## src/rtl/axis_bf_weight_mult.sv

```systemverilog
// Beamforming weight stage: multiplies 16 signed 8-bit samples per AXI-Stream beat by one
// signed 8-bit weight. The weight only changes on packet boundaries. Two register stages.
module axis_bf_weight_mult #(
    parameter int SDATA_WIDTH   = 128,
    parameter int SSAMPLE_WIDTH = 8,
    parameter int WEIGHT_WIDTH  = 8,
    parameter int MSAMPLE_WIDTH = 16,
    parameter int MDATA_WIDTH   = 256
) (
    input  logic                       CLK,
    input  logic                       resetn,
    input  logic [WEIGHT_WIDTH-1:0]    weight_in,
    input  logic                       weight_load,
    output logic [WEIGHT_WIDTH-1:0]    weight_active,
    input  logic [SDATA_WIDTH-1:0]     s_axis_tdata,
    input  logic                       s_axis_tvalid,
    input  logic                       s_axis_tlast,
    output logic                       s_axis_tready,
    output logic [MDATA_WIDTH-1:0]     m_axis_tdata,
    output logic [MDATA_WIDTH/8-1:0]   m_axis_tkeep,
    output logic                       m_axis_tvalid,
    output logic                       m_axis_tlast,
    input  logic                       m_axis_tready
);

    localparam int SAMPLES    = SDATA_WIDTH / SSAMPLE_WIDTH;
    localparam int KEEP_WIDTH = MDATA_WIDTH / 8;

    localparam logic [0:0] ST_IDLE   = 1'b0;
    localparam logic [0:0] ST_IN_PKT = 1'b1;

    // Full-precision signed product per lane; operands are sign-extended to product width.
    function automatic logic [MDATA_WIDTH-1:0] mult_lanes(
        input logic [SDATA_WIDTH-1:0]  samples,
        input logic [WEIGHT_WIDTH-1:0] weight
    );
        logic [MDATA_WIDTH-1:0]          result;
        logic signed [MSAMPLE_WIDTH-1:0] a_ext;
        logic signed [MSAMPLE_WIDTH-1:0] w_ext;
        logic signed [MSAMPLE_WIDTH-1:0] prod;
        result = '0;
        w_ext  = {{(MSAMPLE_WIDTH-WEIGHT_WIDTH){weight[WEIGHT_WIDTH-1]}}, weight};
        for (int i = 0; i < SAMPLES; i++) begin
            a_ext = {{(MSAMPLE_WIDTH-SSAMPLE_WIDTH){samples[i*SSAMPLE_WIDTH+SSAMPLE_WIDTH-1]}},
                     samples[i*SSAMPLE_WIDTH +: SSAMPLE_WIDTH]};
            prod  = a_ext * w_ext;
            result[i*MSAMPLE_WIDTH +: MSAMPLE_WIDTH] = prod;
        end
        return result;
    endfunction

    logic [0:0]              r_state;
    logic                    r_pend_valid;
    logic [WEIGHT_WIDTH-1:0] r_pend_weight;
    logic [WEIGHT_WIDTH-1:0] r_weight_active;

    logic                    r_s1_valid;
    logic [SDATA_WIDTH-1:0]  r_s1_data;
    logic [WEIGHT_WIDTH-1:0] r_s1_weight;
    logic                    r_s1_last;

    logic                    r_m_valid;
    logic [MDATA_WIDTH-1:0]  r_m_data;
    logic [KEEP_WIDTH-1:0]   r_m_keep;
    logic                    r_m_last;

    logic                    w_advance;
    logic                    w_accept;
    logic                    w_apply;
    logic [WEIGHT_WIDTH-1:0] w_beat_weight;

    // Handshake and weight-apply decode; a pending weight is applied only between packets.
    always_comb begin
        w_advance = !r_m_valid || m_axis_tready;
        w_accept  = s_axis_tvalid && w_advance && resetn;
        w_apply   = (r_state == ST_IDLE) && r_pend_valid;
        if (w_apply) begin
            w_beat_weight = r_pend_weight;
        end else begin
            w_beat_weight = r_weight_active;
        end
    end

    // Pending weight, applied weight and packet-boundary state.
    always_ff @(posedge CLK or negedge resetn) begin
        if (!resetn) begin
            r_state         <= ST_IDLE;
            r_pend_valid    <= 1'b0;
            r_pend_weight   <= {WEIGHT_WIDTH{1'b0}};
            r_weight_active <= {{(WEIGHT_WIDTH-1){1'b0}}, 1'b1};
        end else begin
            // A load in the same cycle as an apply becomes the next pending value.
            if (weight_load) begin
                r_pend_valid  <= 1'b1;
                r_pend_weight <= weight_in;
            end else if (w_apply) begin
                r_pend_valid  <= 1'b0;
            end else begin
                r_pend_valid  <= r_pend_valid;
            end
            if (w_apply) begin
                r_weight_active <= r_pend_weight;
            end else begin
                r_weight_active <= r_weight_active;
            end
            if (w_accept) begin
                r_state <= s_axis_tlast ? ST_IDLE : ST_IN_PKT;
            end else begin
                r_state <= r_state;
            end
        end
    end

    // Two-stage data pipeline; every stage holds while the output is stalled.
    always_ff @(posedge CLK or negedge resetn) begin
        if (!resetn) begin
            r_s1_valid  <= 1'b0;
            r_s1_data   <= {SDATA_WIDTH{1'b0}};
            r_s1_weight <= {WEIGHT_WIDTH{1'b0}};
            r_s1_last   <= 1'b0;
            r_m_valid   <= 1'b0;
            r_m_data    <= {MDATA_WIDTH{1'b0}};
            r_m_keep    <= {KEEP_WIDTH{1'b0}};
            r_m_last    <= 1'b0;
        end else if (w_advance) begin
            r_s1_valid  <= w_accept;
            r_s1_data   <= w_accept ? s_axis_tdata : {SDATA_WIDTH{1'b0}};
            r_s1_weight <= w_beat_weight;
            r_s1_last   <= w_accept && s_axis_tlast;
            r_m_valid   <= r_s1_valid;
            r_m_data    <= r_s1_valid ? mult_lanes(r_s1_data, r_s1_weight) : {MDATA_WIDTH{1'b0}};
            r_m_keep    <= {KEEP_WIDTH{r_s1_valid}};
            r_m_last    <= r_s1_valid && r_s1_last;
        end else begin
            r_s1_valid  <= r_s1_valid;
            r_s1_data   <= r_s1_data;
            r_s1_weight <= r_s1_weight;
            r_s1_last   <= r_s1_last;
            r_m_valid   <= r_m_valid;
            r_m_data    <= r_m_data;
            r_m_keep    <= r_m_keep;
            r_m_last    <= r_m_last;
        end
    end

    assign s_axis_tready = w_advance && resetn;
    assign weight_active = r_weight_active;
    assign m_axis_tdata  = r_m_data;
    assign m_axis_tkeep  = r_m_keep;
    assign m_axis_tvalid = r_m_valid;
    assign m_axis_tlast  = r_m_last;

endmodule

```

## config.mk

```make
export PLATFORM = asap7
export DESIGN_NAME = axis_bf_weight_mult
export DESIGN_NICKNAME = d
export VERILOG_FILES = /design/src/rtl/axis_bf_weight_mult.sv
export SDC_FILE = /design/constraint.sdc
export NUM_CORES = 2
export LEC_CHECK = 0
export BUFFER_PORTS_ARGS = -buffer_cell BUFx2_ASAP7_75t_R
export CORE_UTILIZATION = 59
export CORNER = TC
export CTS_CLUSTER_SIZE = 12
export DETAILED_ROUTE_END_ITERATION = 16
export PLACE_DENSITY = 0.8
export SLEW_MARGIN = 10
export SYNTH_ARGS = -nofsm -noshare
export SYNTH_HDL_FRONTEND = slang
export SYNTH_SLANG_ARGS = --single-unit
```

## constraint.sdc

```tcl
# times in ps, capacitances in fF
create_clock -name CLK -period 1261 [get_ports CLK]
set_input_delay 126.1 -clock CLK [delete_from_list [all_inputs] [get_ports CLK]]
set_output_delay 126.1 -clock CLK [all_outputs]
set_load 1 [all_outputs]
```

==> metrics.csv <==
metric;value;unit
crit_path_end_kind;register;
synthTopCellsByArea;DFFASRHQNx1 (20%), FAx1 (18%), XNOR2x2 (10%);
yosysTopAreaCellShare;0.200;
hold_violations;0;
postSynthCellCount;6304;
grt.overflow.total;0;
worstReg2RegEnd;m_axis_tdata[78]$_DFFE_PN0P_;
start_util;0.595;
yosys.cell_types.count;43;
seq_area_frac_synth;0.200;
grt_use_m3;0.309;
cts-resized-gates;0;
rsz0062_at_grt;no;
clock_sinks;414;
hold_buffers;0;
use_m2;0.327;
dieArea;1480;um^2
fmax;1050;MHz
r2r_slack;304;ps
hpwl;12700;um
placedInstanceArea;817;um^2
gr-usage-all-layers;0.144;
violations;max-slew violations;
wirelength;17700;um
area_delta_synth_final;5.92;%
drt-wirelength-per-cell;2.48;um
setup_viol;0;
num_vias;54600;
ys_seq_elements;414;
postLayoutCellArea;830;um^2
clkTransAtPathRegs;13;ps
cts_root_buf;BUFx8;
drive_gt1_frac;0.334;
yosys-top-cells-count;INVx1 (1277), NOR2x1 (791), FAx1 (682);
h-tree-depth;2;
finalNetCount;7636;
fin_worst_skew;12.2;ps
r2r_cells;12;
busiest_layer;M2;
port-buffer-count;440;
vdd_drop_max;0.00211;V
intPower;2.21;mW
cts_tree;done;
finalCriticalPeriod;957;ps
grt_pass1_wl;27600;um
cp.arrival;1033;ps
clkPwrFrac;0.087;
leakage;627;nW
synth_most_common_cell;INVx1;
hold_path.class;input port to async pin;
worstPathMaxFanout;44;
worst_pin_slew;325;ps
ys.flop_type;DFFASRHQNx1;
r2r-start;r_s1_weight[3]$_DFFE_PN0P_;
grt_start_max_net_pins;190;
vias_per_cell;7.63;
num_rows;134;
post-route-util;0.630;
drtAntennaViolNets;0;
die_w;38.4;um
synth_top_area_cell;DFFASRHQNx1;
combPwrFrac;0.812;
run_status;finished with violations;
drc;0;
tns;0;ps
grt_use_m4;0.0338;
drt-initial-drc-count;1385;
diodes;0;
crit_required;1337;ps
drv_cap;0;
seqPwrFrac;0.101;
power_density;5130;nW/um^2
die_h;38.4;um
io_pins;441;
place_congestion;0.603;
slew_violations;15;
switchingPower;2.05;mW
post-route-period-util;0.759;
postSynth.asyncResetShare;1.00;
syn_area;783;um^2
cts_buffers;40;
clk_latency;102;ps
cts_setup_buffers;0;
slew_headroom;-0.0164;
yosysWarningCount;1;
setup.worst_path.class;register to register;
core_area;1320;um^2
p_sw_frac;0.482;
crit_path_start_kind;register;
avgSynthCellArea;0.124;um^2
drtPass1Iterations;6;
cts_buffer_depth;3;
grt_pass1_vias;51800;
[kinds of logic (layout without fill, tap and decap cells)]
logic type / after synthesis / in the layout / share of synthesized area
AO/OA/AOI/OAI: 752 / 752 / 0.119
buffers and inverters: 1710 / 1808 / 0.112
flip-flops: 414 / 414 / 0.200
adder cells (fa/ha/maj): 906 / 906 / 0.215
XOR/XNOR: 732 / 732 / 0.150
AND/OR/NAND/NOR: 1789 / 1789 / 0.203
other: 1 / 414 / 0.0000558
[routing by layer]
metal | share of wire | wire length, um
M2 | 0.31 | 5460
M3 | 0.51 | 9120
M4 | 0.14 | 2460
M5 | 0.038 | 666
M6 | 0 | 0
M7 | 0.0015 | 27
[worst max-delay path by stage]
| stage | startpoint | slack [ps] | to | depth (start not counted) |
|---|---|---|---|---|
| after floorplan | r_s1_weight[7]$_DFFE_PN0P_ | 285 | m_axis_tdata[223]$_DFFE_PN0P_ | 21 |
| after global placement | r_s1_weight[3]$_DFFE_PN0P_ | 296 | m_axis_tdata[253]$_DFFE_PN0P_ | 16 |
| after detailed placement | r_s1_weight[3]$_DFFE_PN0P_ | 288 | m_axis_tdata[253]$_DFFE_PN0P_ | 16 |
| after CTS | r_s1_weight[3]$_DFFE_PN0P_ | 287 | m_axis_tdata[253]$_DFFE_PN0P_ | 16 |
| after global routing | r_s1_weight[3]$_DFFE_PN0P_ | 278 | m_axis_tdata[238]$_DFFE_PN0P_ | 13 |
| final | r_s1_weight[3]$_DFFE_PN0P_ | 304 | m_axis_tdata[78]$_DFFE_PN0P_ | 12 |
[power by group through the flow]
stage | logic, mW | registers, mW | clock network, mW
finish | 3.46 | 0.429 | 0.371
global route | 3.61 | 0.433 | 0.385
CTS | 3.45 | 0.429 | 0.372
detailed placement | 3.44 | 0.434 | 0
global placement | 3.41 | 0.433 | 0
floorplan | 3.11 | 0.402 | 0
[stage by stage]
step | total power, mW | setup slack, ps | cells | hold WS (ps)
3_5_place_dp | 3.87 | 288 | 7104 | 56.6
4_1_cts | 4.25 | 287 | 7149 | 14.8
2_1_floorplan | 3.51 | 285 | 6717 | 54.1
3_3_place_gp | 3.84 | 296 | 7104 | 55.8
6_report | 4.26 | 304 | 7151 | 26.4
5_1_grt | 4.43 | 278 | 7151 | 17.6
[placed cells by master, fill, tap and decap left out, types with 7 or more instances in the layout]
cell / synthesis / layout
NOR3x1: 7 / 7
OA31x2: 12 / 12
DFFASRHQNx1: 414 / 414
OR3x1: 180 / 180
OR2x2: 339 / 339
NOR2x1: 791 / 791
OA21x2: 64 / 64
BUFx2: 424 / 439
FAx1: 682 / 682
AO21x1: 118 / 118
AOI21x1: 18 / 18
OAI21x1: 48 / 48
AO32x1: 160 / 160
NAND3x1: 18 / 18
OA211x2: 26 / 26
OA22x2: 40 / 40
XOR2x2: 230 / 230
AND3x1: 66 / 66
OR4x1: 27 / 27
AND2x2: 283 / 283
BUFx16f: 0 / 36
MAJx2: 224 / 224
AOI221x1: 10 / 10
BUFx6f: 4 / 17
OAI22x1: 26 / 26
AO221x1: 18 / 18
AND4x1: 24 / 24
INVx1: 1277 / 1275
OA221x2: 14 / 14
AO22x1: 177 / 177
TIEHIx1: 1 / 414
NAND2x1: 49 / 49
XNOR2x2: 502 / 502
BUFx3: 0 / 24
[registers in the layout, summed over array words and instances, names as in the netlist]
signal / cells
r_pend_weight: 8
r_s1_weight: 8
r_pend_valid: 1
r_s1_valid: 1
r_s1_data: 128
r_state: 1
weight_active: 8
m_axis_tlast: 1
m_axis_tkeep: 1
m_axis_tdata: 256
r_s1_last: 1
[final cells by class]
type / count / area [um^2]
inverter: 1280 / 56.1
timing repair buffer: 483 / 37.3
fill: 6684 / 487
clock buffer: 42 / 12.5
clock inverter: 3 / 0.379
tie: 414 / 18.1
sequential: 414 / 157
tap: 336 / 9.80
multi-input combinational: 4179 / 539
[critical path, cell delays in order, from the launching register on]
cell and delay [ps]:
DFFASRHQNx1 163, BUFx3 74, MAJx2 114, XOR2x2 143, AND2x2 53, INVx1 15, FAx1 71, FAx1 105
XNOR2x2 45, OR4x1 35, AO22x1 32, NAND3x1 19, AO32x1 26
(Power assumes the default switching activity.)
